### src/rtl/lsu_mem_initiator.sv
// Single-outstanding LSU-to-scratchpad request initiator: accepts one load/store/CAS,
// issues a one-cycle mem_req, waits for mem_ready with timeout, returns tagged result.
module lsu_mem_initiator #(
  parameter int XLEN    = 32,
  parameter int TAG_W   = 6,
  parameter int TIMEOUT = 15
) (
  input  logic             clk,
  input  logic             reset,
  input  logic             op_valid,
  output logic             op_ready,
  input  logic             op_we,
  input  logic             op_atomic,
  input  logic             op_signed,
  input  logic [1:0]       op_size,
  input  logic [XLEN-1:0]  op_addr,
  input  logic [XLEN-1:0]  op_wdata,
  input  logic [XLEN-1:0]  op_cmp_val,
  input  logic [TAG_W-1:0] op_tag,
  output logic             mem_req,
  output logic             mem_we,
  output logic             mem_atomic,
  output logic [1:0]       mem_size,
  output logic [XLEN-1:0]  mem_addr,
  output logic [XLEN-1:0]  mem_wdata,
  output logic [XLEN-1:0]  mem_cmp_val,
  input  logic             mem_ready,
  input  logic [XLEN-1:0]  mem_rdata,
  input  logic             mem_error,
  output logic             res_valid,
  input  logic             res_ready,
  output logic [TAG_W-1:0] res_tag,
  output logic [XLEN-1:0]  res_data,
  output logic [1:0]       res_exc
);

  localparam int CNT_W = $clog2(TIMEOUT + 1);

  typedef enum logic [1:0] {
    IDLE  = 2'd0,
    ISSUE = 2'd1,
    WAIT  = 2'd2,
    DONE  = 2'd3
  } state_t;

  state_t             state;
  logic [CNT_W-1:0]   cnt;
  logic               req_we;
  logic               req_atomic;
  logic               req_signed;
  logic [1:0]         req_size;
  logic [XLEN-1:0]    req_addr;
  logic [XLEN-1:0]    req_wdata;
  logic [XLEN-1:0]    req_cmp_val;
  logic [TAG_W-1:0]   req_tag;

  // Selects the addressed lane of the raw word and extends it; CAS returns the old word.
  function automatic logic [XLEN-1:0] extract(
    input logic [XLEN-1:0] rdata,
    input logic [1:0]      size,
    input logic            sgn,
    input logic [1:0]      lane,
    input logic            we,
    input logic            atomic
  );
    logic [XLEN-1:0] sh;
    logic [XLEN-1:0] res;
    res = '0;
    sh  = '0;
    if (atomic) begin
      res = rdata;
    end else if (we) begin
      res = '0;
    end else begin
      case (size)
        2'b00: begin
          sh  = rdata >> {lane, 3'b000};
          res = {{(XLEN-8){sgn & sh[7]}}, sh[7:0]};
        end
        2'b01: begin
          sh  = rdata >> {lane[1], 4'b0000};
          res = {{(XLEN-16){sgn & sh[15]}}, sh[15:0]};
        end
        2'b10:   res = rdata;
        default: res = '0;
      endcase
    end
    return res;
  endfunction

  assign mem_we      = req_we;
  assign mem_atomic  = req_atomic;
  assign mem_size    = req_size;
  assign mem_addr    = req_addr;
  assign mem_wdata   = req_wdata;
  assign mem_cmp_val = req_cmp_val;
  assign res_tag     = req_tag;

  always_ff @(posedge clk) begin
    if (reset) begin
      state       <= IDLE;
      cnt         <= '0;
      op_ready    <= 1'b0;
      mem_req     <= 1'b0;
      res_valid   <= 1'b0;
      res_data    <= '0;
      res_exc     <= 2'b00;
      req_we      <= 1'b0;
      req_atomic  <= 1'b0;
      req_signed  <= 1'b0;
      req_size    <= 2'b00;
      req_addr    <= '0;
      req_wdata   <= '0;
      req_cmp_val <= '0;
      req_tag     <= '0;
    end else begin
      case (state)
        IDLE: begin
          if (op_valid && op_ready) begin
            op_ready    <= 1'b0;
            req_we      <= op_we;
            req_atomic  <= op_atomic;
            req_signed  <= op_signed;
            req_size    <= op_size;
            req_addr    <= op_addr;
            req_wdata   <= op_wdata;
            req_cmp_val <= op_cmp_val;
            req_tag     <= op_tag;
            // Illegal ops are answered directly without touching memory.
            if (op_size == 2'b11 || (op_atomic && op_size != 2'b10)) begin
              state     <= DONE;
              res_valid <= 1'b1;
              res_exc   <= 2'b11;
              res_data  <= '0;
            end else begin
              state   <= ISSUE;
              mem_req <= 1'b1;
            end
          end else begin
            op_ready <= 1'b1;
          end
        end
        ISSUE: begin
          mem_req <= 1'b0;
          if (mem_error) begin
            state     <= DONE;
            res_valid <= 1'b1;
            res_exc   <= 2'b01;
            res_data  <= '0;
          end else begin
            cnt   <= '0;
            state <= WAIT;
          end
        end
        WAIT: begin
          if (mem_ready) begin
            state     <= DONE;
            res_valid <= 1'b1;
            res_exc   <= 2'b00;
            res_data  <= extract(mem_rdata, req_size, req_signed, req_addr[1:0],
                                 req_we, req_atomic);
          end else if (cnt == CNT_W'(TIMEOUT - 1)) begin
            state     <= DONE;
            res_valid <= 1'b1;
            res_exc   <= 2'b10;
            res_data  <= '0;
          end else begin
            cnt <= cnt + 1'b1;
          end
        end
        DONE: begin
          if (res_ready) begin
            state     <= IDLE;
            res_valid <= 1'b0;
            op_ready  <= 1'b1;
          end else begin
            res_valid <= 1'b1;
          end
        end
        default: begin
          state     <= IDLE;
          op_ready  <= 1'b0;
          mem_req   <= 1'b0;
          res_valid <= 1'b0;
        end
      endcase
    end
  end

endmodule
### config.mk
export PLATFORM = ihp-sg13g2
export DESIGN_NAME = lsu_mem_initiator
export DESIGN_NICKNAME = d
export VERILOG_FILES = /design/src/rtl/lsu_mem_initiator.sv
export SDC_FILE = /design/constraint.sdc
export NUM_CORES = 1
export LEC_CHECK = 0
export ABC_AREA = 1
export BUFFER_PORTS_ARGS = -buffer_cell sg13g2_buf_2
export CORE_UTILIZATION = 45
export CTS_CLUSTER_DIAMETER = 30
export CTS_CLUSTER_SIZE = 4
export DETAILED_ROUTE_END_ITERATION = 6
export PLACE_DENSITY = 0.74
export SLEW_MARGIN = 20
export SYNTH_ARGS = -nofsm -noshare
export SYNTH_HDL_FRONTEND = slang
export SYNTH_SLANG_ARGS = --single-unit
export TNS_END_PERCENT = 50
### constraint.sdc
create_clock -name clk -period 1.4 [get_ports clk]
set_clock_uncertainty 0.2 [all_clocks]
set_input_delay 0.14 -clock clk [delete_from_list [all_inputs] [get_ports clk]]
set_output_delay 0.14 -clock clk [all_outputs]
set_load 0.005 [all_outputs]
; ---- Word-level counts from Yosys, hierarchy flattened
; Index checks and enable logic that the tools add are counted.
[word_totals]
regBits = 150
inputBits = 145
wordCells = 92
[op_classes]
addsub = 1
n_eq_ne = 17
n_shift = 2
n_mux = 39
bitwise = 2
n_reduce_logical = 16
[ops]
columns = cell, count
row1 = $mux 32, 7
row2 = $pmux 32 s3, 2
row3 = $shr 32x5->16, 1
row4 = $shr 32x5->8, 1
row5 = $mux 2, 10
row6 = $ne 2x2->1 const B, 9
row7 = $mux 4, 3
row8 = $mux 1, 11
row9 = $eq 2x2->1 const B, 4
row10 = $pmux 2 s4, 1
row11 = $pmux 4 s2, 1
row12 = $reduce_and 4->1, 2
row13 = $pmux 2 s3, 1
row14 = $reduce_and 3->1, 2
row15 = $reduce_bool 2->1, 3
row16 = $reduce_and 5->1, 1
row17 = $add 4x1->4 const B, 1
row18 = $eq 2x1->1 const B, 2
row19 = $eq 4x4->1 const B, 1
row20 = $logic_not 2->1, 2
row21 = $pmux 1 s2, 2
row22 = $pmux 1 s4, 1
row23 = $reduce_and 2->1, 2
row24 = $ne 3x3->1 const B, 1
row25 = other kinds (4), 6

; ---- Logic depth before layout (Yosys ltp)
; Gate-level depths: netlist of run 1.
[logic_depth]
ltp_word = 7
mapped_depth = 12
depth_no_buf = 11

; ---- Worst setup path before layout of run 1
; OpenSTA, ideal clock, no wires.
[synth_path]
kind = register to register
startpoint = register state[1]
endpoint = register res_data[0]
setup_time_ns = 0.132
arrival_ns = 0.985
required_time_ns = 1.068
setup_slack_ns = 0.082
path_stages_with_launch = 13
period_less_slack_ns = 1.318
path_cell_list = dfrbpq_1 > buf_16 > inv_8 > nor2_2 > inv_4 > nor2_2 > nand2_2 > nand2_2 > nor3_2 > nand2_2 > buf_8 > nand2_2 > a21oi_2
[synth_via]
elab_chain_len = 3
word_cells_on_any_way = 10
classes_between = eq/ne (6) / mux (1) / reduce/logical (3)
[synth_lines]
columns = element, line_no
row1 = "start, declared", 46  ; state_t state;
row2 = "start signal, assigned", 101  ; state <= IDLE;
row3 = "start signal, assigned", 131  ; state <= DONE;
row4 = "start signal, assigned", 136  ; state <= ISSUE;
row5 = "$eq 2x2->1, or another cell as far along", 117  ; case (state)
row6 = "$ne 3x3->1 (no source line), or another cell as far along", --
row7 = $reduce_and 5->1 (no source line), --
row8 = "end signal, assigned", 160  ; res_data <= extract(mem_rdata, req_size, req_signed, req_addr[1:0],
row9 = "end, declared", 33  ; output logic [XLEN-1:0] res_data,
; Parallel ways exist; a longest one is shown, timed or not.
; A chain may end at the register's enable or synchronous reset.

; ---- Worst setup path after layout of run 1
[layout_path]
startpoint = input port op_size[1]
endpoint = register res_data[1]
[layout_via]
elab_chain_len = 5
word_cells_on_any_way = 6
classes_between = eq/ne (3) / reduce/logical (3)
[layout_lines]
columns = element, line_no
row1 = "start, declared", 15  ; input logic [1:0] op_size,
row2 = $ne 2x2->1, 130  ; if (op_size == 2'b11 || (op_atomic && op_size != 2'b10)) begin
row3 = $logic_and 1x1->1, 130
row4 = $logic_or 1x1->1 *, 130
row5 = $ne 2x2->1 (no source line) *, --
row6 = $reduce_and 5->1 (no source line) *, --
; Every way passes the cells marked *; elsewhere a longest branch is shown, timed or not.

==> out/metrics.csv, run 1 <==
stage,metric,value,unit
floorplanning,die_x,206.6,µm
floorplanning,rows,45,
yosys,synth_top_area_cell,dfrbpq_1,
yosys,synth_mux_area_share,0.1370,%
setup_path,cp_max_fo,8,
yosys,yosysSeqAreaShare,55.49,%
timing,final.setup.tns,0,ns
timing,slew_headroom,90.41,%
routing,drtPass1Iterations,5,
power,leakage,690.4,nW
clocking,clk_latency,0.37,ns
floorplanning,ios,288,
clocking,clk_pin_slew,0.03,ns
place,place.gp.congestion,0.6144,
global_routing,grt_start_max_net_pins,17,
routing,drc,0,
yosys,synth_compound_area_share,20.85,%
global_routing,grt_pass1_vias,8196,
place,pre_cts_slack,-0.009268,ns
routing,drt_iter0_drc,587,
setup_path,criticalPathCategory,in2reg,
status,status,"complete, but fails checks",
yosys,yosys.area_share.simple,13.65,%
setup_path,r2r-start,state[1],
routing,wl_metal4,2910,µm
routing,wl_metal2,22010,µm
job,max-cap-violations,0,
clocking,cts_buffers,49,
clocking,clock_path_buffers,3,
worst_hold_path,hold_class,reg2reg,
final_layout,regArea,7359,µm²
place,io_buffers,287,
yosys,synth_area,13240,µm²
setup_path,crit_start,op_size[1],
routing,wire_per_inst,26.98,µm
power,power_density,766.3,nW/µm²
final_layout,finalNetCount,1682,
routing,highest_layer,Metal5,
floorplanning,die_h,206.6,µm
timing,fin_hold_ws,0.08496,ns
power,p_total,16.37,mW
final_layout,drive_gt1_share,30.03,%
timing,timing.final.ws_setup,0.02436,ns
routing,drtAntennaViolNets,0,
floorplanning,core,29070,µm²
status,violations,max-fanout violations,
timing,clock.fmax,726.9,MHz
routing,dr_wl_metal3,16720,µm
yosys,synth_comb_area_leader,compound AO/OA/AOI/OAI gates,
final_layout,final_common_cell,buf_2,
setup_path,required,1.44,ns
clocking,clkSinkCount,150,
routing,vias,8363,
routing,vias_per_cell,5.413,
global_routing,grt_pass1_wl,60080,µm
timing,finalHoldViolations,0,
yosys,yosys.cell_types.count,28,
yosys,yosys.area_share.xor_xnor,0,%
global_routing,grt_use_total,12.55,%
setup_path,cp-end-kind,flop,
final_layout,layout_common_cells,"buf_2, tiehi, nand2_1",
timing,post-route-period-util,98.26,%
clocking,cts_tree,built,
clocking,htree_num_levels,5,
yosys,ys_ff_latch,150,
worst_hold_path,worstHoldStart,mem_wdata[19],
routing,drt_wl_total,41680,µm
final_layout,fillers,1170,
setup_path,start_kind,primary input,
final_layout,fin_cells,1545,
final_layout,syn_to_final_growth,61.35,%
timing,finalMaxSlewViolations,0,
timing,fanout_violations,1,
yosys,syn_avg_cell_area,15.62,µm²
floorplanning,start_util,45.56,%
yosys,synth_area_leaders,"dfrbpq_1, o21ai_1, nand2_1",
place,dp_hpwl,26700,µm
setup_path,crit_arrival,1.41,ns
final_layout,multi_input_area,4612,µm²
place,place_inst,1334,
yosys,ys_warn_count,1,
timing,tightest_slew,0.2403,ns
final_layout,diodes,0,
timing,min_period,1.376,ns
yosys,synthCells,848,
floorplanning,tap_cells,0,
global_routing,antenna_found_initial,0,
global_routing,overflow,0,
timing,setup_viol,0,
yosys,yosysTopAreaCellShare,55.49,%
power,vdd_drop_max,0.01257,V
floorplanning,die_area,42660,µm²
clocking,cts-root-buf,buf_8,
[area by class of cell]
cell class | count | share of cell area [%]
clock buffer | 49 | 7.039
inverter | 136 | 3.592
multi-input combinational | 506 | 21.58
timing repair buffer | 544 | 28.00
tie | 150 | 5.095
sequential | 150 | 34.44
clock inverter | 10 | 0.2547
[power breakdown]
group	switching (mW)	internal, mW	total, mW
Combinational	2.15	1.74	3.89
Clock	1.52	3.41	4.93
Sequential	0.435	7.12	7.55
Total	4.10	12.3	16.4
[worst paths after layout]
path                        end  slack (ns)  depth (start not counted)
hold / removal    mem_wdata[19]        0.08                          2
hold reg to reg   mem_wdata[19]        0.08                          2
setup / recovery    res_data[1]        0.02                         10
setup reg to reg    res_data[1]        0.05                         12
[worst max-delay path, stage by stage]
cell           delay, ns
dlygate4sd3_1       0.37
buf_2               0.09
mux2_1              0.21
nor2b_1             0.14
nor3_2              0.07
nand2_2             0.05
buf_8               0.10
buf_2               0.10
nand2_2             0.06
a21oi_2             0.08
[synthesized netlist by cell type]
| master | instances |
|---|---|
| dfrbpq_1 | 150 |
| nand2_1 | 150 |
| inv_1 | 131 |
| o21ai_1 | 126 |
| a21oi_1 | 119 |
| buf_1 | 37 |
| nand2_2 | 35 |
| a21oi_2 | 30 |
| buf_2 | 11 |
| nor2_1 | 11 |
| a21o_1 | 7 |
| nor3_1 | 7 |
| nand3_1 | 5 |
| buf_8 | 4 |
| nand2b_1 | 4 |
| inv_2 | 3 |
| nor2_2 | 3 |
| and2_1 | 2 |
| buf_4 | 2 |
| nor2b_1 | 2 |
| nor3_2 | 2 |
| a221oi_1 | 1 |
| buf_16 | 1 |
| inv_4 | 1 |
| inv_8 | 1 |
| mux2_1 | 1 |
| nand4_1 | 1 |
| tiehi | 1 |
[per-layer routing]
layer / track usage, % / up-vias
Metal5: 0 / -
Metal2: 32.97 / 3845
Metal1: - / 4081
Metal3: 18.08 / 435
Metal4: 0.8033 / 2
[cells by family after synthesis]
logic type | Yosys count
DFF | 150
and+or+nand+nor | 222
AOI/OAI and AO/OA | 283
other | 1
buffers and inverters | 191
muxes | 1
[timing repair]
action / 4_1_cts / 5_1_grt
setup buffers: 0 / 8
setup endpoints to repair: 9 / 80
hold buffers: 144 / 0
hold endpoints to repair: 149 / 0
gates resized for setup: 2 / 31
pin swaps: 0 / 4
[sequential cells by signal, indices dropped and copies added, names as in the netlist]
signal,cells
mem_cmp_val,32
res_tag,6
mem_req,1
mem_wdata,32
mem_size,2
mem_atomic,1
cnt,4
state,2
mem_we,1
mem_addr,32
op_ready,1
req_signed,1
res_exc,2
res_data,32
res_valid,1
[through the flow]
stage,instance area (µm²),util [%]
3_5_place_dp,17300,59.51
4_1_cts,21210,72.98
5_1_grt,21370,73.51
2_1_floorplan,14320,-
6_report,21370,73.51
3_3_place_gp,17290,59.48
No activity file was read; power rests on OpenSTA's default activity.
==> run 2: changes to the inputs <==
--- a/config.mk
+++ b/config.mk
@@ -8,6 +8,7 @@
 export ABC_AREA = 1
 export BUFFER_PORTS_ARGS = -buffer_cell sg13g2_buf_2
 export CORE_UTILIZATION = 45
+export CTS_BUF_LIST = sg13g2_buf_8
 export CTS_CLUSTER_DIAMETER = 30
 export CTS_CLUSTER_SIZE = 4
 export DETAILED_ROUTE_END_ITERATION = 6
==> run 2 against run 1 <==
Net effect: first-iteration DRC count grew 16%; utilization shrank 0.92 points; sequential cell count unchanged; sequential power about the same; design area down 1.3%; count of clock-buffer cells in the layout is the same; clock power shrank 19%; the run ends with negative hold slack, max-fanout violations, negative setup slack unresolved; highest routed layer unchanged.
==> out/metrics.csv, run 2 (synthesis results as in run 1) <==
stage,metric,value,unit
power,switching_share,25.82,%
power,leakage,693.8,nW
routing,drtPass1Iterations,4,
routing,vias_per_cell,5.427,
setup_path,crit_arrival,1.41,ns
floorplanning,start_util,45.56,%
final_layout,utilization,72.59,%
power,p_int,11.51,mW
setup_path,criticalPathCategory,reg2reg,
power,p_seq_share,48.7,%
final_layout,syn_to_final_growth,59.32,%
floorplanning,die_h,206.6,µm
clocking,clk_pin_slew,0.03,ns
power,vdd_drop_max,0.01715,V
final_layout,fin_cells,1548,
routing,wl_metal4,3099,µm
timing,timing.final.ws_setup,-0.05604,ns
global_routing,overflow,0,
routing,wire_per_inst,27.56,µm
worst_hold_path,hold_class,in2reg,
power,p_switching,4.007,mW
timing,clock.fmax,686.8,MHz
routing,wl_metal2,22580,µm
final_layout,finalNetCount,1685,
final_layout,drive_gt1_share,30.10,%
timing,min_period,1.456,ns
timing,post-route-period-util,104.0,%
clocking,clk_latency,0.30,ns
clocking,cts_buffers,49,
power,power_density,735.4,nW/µm²
status,violations,"negative hold slack, max-fanout violations, negative setup slack",
global_routing,antenna_found_initial,0,
floorplanning,tap_cells,0,
place,dp_hpwl,26700,µm
power,pwr-share-clk,25.6,%
global_routing,grt_start_max_net_pins,17,
setup_path,cp-end-kind,flop,
floorplanning,ios,288,
timing,slew_headroom,89.97,%
routing,drtAntennaViolNets,0,
routing,dr_wl_metal3,16970,µm
place,dpl_cell_area,17300,µm²
setup_path,start_kind,flop,
final_layout,diodes,0,
timing,finalHoldViolations,1,
job,max-cap-violations,0,
routing,drt_wl_total,42660,µm
place,place.gp.congestion,0.6144,
setup_path,cp_max_fo,8,
power,combPwrFrac,25.7,%
final_layout,fin_area,21100,µm²
setup_path,required,1.35,ns
timing,setup_viol,2,
global_routing,grt_pass1_wl,60840,µm
status,status,"complete, but fails checks",
global_routing,grt_pass1_vias,8188,
timing,tightest_slew,0.2515,ns
clocking,cts_tree,built,
floorplanning,core,29070,µm²
timing,fin_hold_ws,-0.001085,ns
clocking,htree_num_levels,5,
routing,drc,0,
timing,finalMaxSlewViolations,0,
clocking,cts-root-buf,buf_8,
floorplanning,die_area,42660,µm²
global_routing,grt_use_total,12.72,%
routing,drt_iter0_drc,681,
final_layout,layout_common_cells,"buf_2, tiehi, nand2_1",
final_layout,final_common_cell,buf_2,
place,io_buffers,287,
floorplanning,die_x,206.6,µm
clocking,clock_path_buffers,3,
timing,fanout_violations,1,
place,place_inst,1334,
clocking,clkSinkCount,150,
routing,vias,8401,
floorplanning,rows,45,
[run 2: cell types whose count changed in the layout (fill, tap and decap cells not counted), sizes merged]
| cell | change |
|---|---|
| buf | +3 |
[run 2: layout make-up]
class | instances | area (µm²)
Inverter | 136 | 767.5
Tie cell | 150 | 1089
Fill cell | 1223 | 7967
Multi-Input combinational cell | 506 | 4616
Timing Repair Buffer | 547 | 6055
Sequential cell | 150 | 7363
Clock buffer | 49 | 1156
Clock inverter | 10 | 54.43
[run 2: final timing paths]
kind | endpoint | slack [ns] | from | cells past startpoint
worst max register to register | mem_cmp_val[13] | -0.06 | state[1] | 7
worst min register to register | mem_wdata[19] | 0.08 | mem_wdata[19] | 2
worst max-delay path | mem_cmp_val[13] | -0.06 | state[1] | 7
worst min-delay path | mem_req | -0.001 | op_size[0] | 5
[run 2: worst max-delay path: stages (launching register included)]
cell      delay (ns)
dfrbpq_2        0.22
nor2_2          0.11
nand2b_1        0.11
buf_8           0.12
buf_8           0.09
buf_1           0.15
o21ai_1         0.17
a21oi_1         0.13
[run 2: power groups by stage]
stage	Combinational, mW	Clock, mW	Sequential [mW]
global placement	3.24	0	7.51
finish	3.98	3.97	7.56
floorplan	1.87	0	7.45
global route	4.34	4.20	7.62
detailed placement	3.30	0	7.54
CTS	3.57	3.95	7.49
[run 2: what timing repair did]
action | 4_1_cts | 5_1_grt
gates cloned | 0 | 0
setup buffers | 0 | 12
endpoints found under the hold margin | 149 | 0
pin swaps | 0 | 6
hold buffers | 144 | 0
setup endpoints to repair | 9 | 113
gates resized for setup | 2 | 40
[run 2: layer usage]
layer   global-route usage, %  up-vias  part of all wire [%]
Metal1                      -     4090                     -
Metal2                  33.41     3884                    53
Metal3                  18.18      423                    40
Metal4                  1.043        4                   7.3
Metal5                      0        -                 0.026
[run 2: metrics by stage]
stage	setup TNS, ns	power [mW]	setup slack (ns)
after global placement	0	10.75	0.04941
after global routing	-0.1869	16.16	-0.07206
after floorplan	0	9.318	0.08219
final	-0.09018	15.52	-0.05604
after CTS	0	15.01	0.02006
after detailed placement	-0.02117	10.83	-0.009268
==> run 3: changes to the inputs <==
--- a/config.mk
+++ b/config.mk
@@ -12,7 +12,7 @@
 export CTS_CLUSTER_DIAMETER = 30
 export CTS_CLUSTER_SIZE = 4
 export DETAILED_ROUTE_END_ITERATION = 6
-export PLACE_DENSITY = 0.74
+export PLACE_DENSITY = 0.77
 export SLEW_MARGIN = 20
 export SYNTH_ARGS = -nofsm -noshare
 export SYNTH_HDL_FRONTEND = slang
==> constraint.sdc (replaced) <==
create_clock -name clk -period 1.22 [get_ports clk]
set_clock_uncertainty 0.2 [all_clocks]
set_input_delay 0.122 -clock clk [delete_from_list [all_inputs] [get_ports clk]]
set_output_delay 0.122 -clock clk [all_outputs]
set_load 0.005 [all_outputs]
==> run 3 against run 2 <==
Net effect: maximum frequency increased by 6.6%; critical endpoint is now res_tag[4]; design area is 11% higher; sequential cell count unchanged; total power grew 30%; die area stayed put; worst setup slack lost 0.090 ns; largest power group unchanged; global-route usage up 1.3 points; sequential share of layout area is 3.5 points lower; the flow still finishes with violations (negative hold slack, max-fanout violations, negative setup slack).
==> out/metrics.csv, run 3 (synthesis results as in run 1) <==
stage,metric,value,unit
setup_path,cp_max_fo,7,
status,status,"complete, but fails checks",
timing,tightest_slew,0.2732,ns
routing,drt_wl_total,52300,µm
clocking,clock_path_buffers,3,
final_layout,fillers,912,
floorplanning,ios,288,
place,place_inst,1376,
routing,wire_per_inst,32.24,µm
floorplanning,start_util,45.56,%
routing,drtAntennaViolNets,0,
timing,finalHoldViolations,1,
final_layout,layout_common_cells,"buf_2, tiehi, dlygate4sd3_1",
floorplanning,tap_cells,0,
setup_path,crit_arrival,1.33,ns
clocking,cts_tree,built,
routing,vias_per_cell,5.877,
final_layout,utilization,80.67,%
clocking,postCtsHoldBufs,144,
clocking,clk_pin_slew,0.03,ns
timing,fin_hold_ws,-0.1331,ns
power,leakage,634.7,nW
timing,clock.fmax,732.1,MHz
routing,drt_iter0_drc,1055,
power,power_density,858.0,nW/µm²
global_routing,grt_start_max_net_pins,17,
floorplanning,die_area,42660,µm²
global_routing,grt_pass1_vias,8858,
final_layout,final_common_cell,buf_2,
final_layout,fin_area,23450,µm²
timing,fanout_violations,1,
timing,min_period,1.366,ns
timing,rsz0062_at_grt,true,
clocking,cts_buffers,49,
final_layout,syn_to_final_growth,77.05,%
floorplanning,core,29070,µm²
place,dpl_cell_area,17960,µm²
final_layout,fin_cells,1622,
floorplanning,die_h,206.6,µm
setup_path,criticalPathCategory,reg2reg,
clocking,cts-root-buf,buf_8,
setup_path,cp-end-kind,flop,
power,vdd_drop_max,0.01634,V
place,pre_cts_slack,-0.1401,ns
timing,final.setup.tns,-7.308,ns
power,p_total,20.12,mW
global_routing,grt_use_total,14.01,%
routing,drc,0,
place,io_buffers,287,
place,place.gp.congestion,0.6110,
status,violations,"negative hold slack, max-fanout violations, negative setup slack",
clocking,htree_num_levels,5,
timing,setup_viol,132,
setup_path,start_kind,flop,
global_routing,overflow,0,
clocking,clkSinkCount,150,
place,dp_hpwl,27040,µm
routing,drtPass1Iterations,5,
routing,vias,9532,
final_layout,diodes,0,
final_layout,drive_gt1_share,36.74,%
floorplanning,die_x,206.6,µm
clocking,clk_latency,0.31,ns
timing,post-route-period-util,112.0,%
timing,timing.final.ws_setup,-0.1459,ns
timing,slew_headroom,89.10,%
setup_path,required,1.18,ns
global_routing,antenna_found_initial,0,
final_layout,finalNetCount,1759,
timing,finalMaxSlewViolations,0,
job,max-cap-violations,0,
global_routing,grt_pass1_wl,66740,µm
floorplanning,rows,45,
worst_hold_path,hold_class,in2reg,
## run 3: repair_timing
action | CTS | global route
pin swaps | 23 | 49
gates resized for setup | 65 | 144
setup endpoints to repair | 140 | 147
hold endpoints to repair | 148 | 2
setup buffers | 11 | 32
## run 3: per-layer routing
metal,track usage (%),wire [µm]
Metal2,36.55,25540
Metal3,19.97,20400
Metal4,1.440,6220
Metal5,0,140
## run 3: power by group
group | internal, mW | switching (mW)
Combinational | 3.40 | 3.19
Sequential | 8.17 | 0.588
Clock | 2.97 | 1.80
Total | 14.5 | 5.58
## run 3: path summary, 6_finish.rpt
check        depth (start not counted)               to       startpoint  slack [ns]
max reg2reg                          8       res_tag[4]         state[1]       -0.15
min                                  3         state[1]         op_valid       -0.13
max                                  8       res_tag[4]         state[1]       -0.15
min reg2reg                          2  mem_cmp_val[30]  mem_cmp_val[30]        0.09
## run 3: area by class of cell
type | count | area, µm² | area share [%]
Clock buffer | 49 | 1156 | 4.929
Clock inverter | 10 | 54.43 | 0.2321
Inverter | 136 | 780.2 | 3.327
Multi-Input combinational cell | 506 | 4924 | 21.00
Sequential cell | 150 | 7361 | 31.39
Tie cell | 150 | 1089 | 4.643
Timing Repair Buffer | 621 | 8083 | 34.47
## run 3: worst max-delay path, cell delays in order, from the launching register on
cell	delay [ns]
dfrbpq_2	0.23
nor2_2	0.10
nand2b_1	0.10
buf_8	0.11
buf_16	0.09
buf_16	0.09
buf_4	0.09
o21ai_1	0.12
a21oi_1	0.10
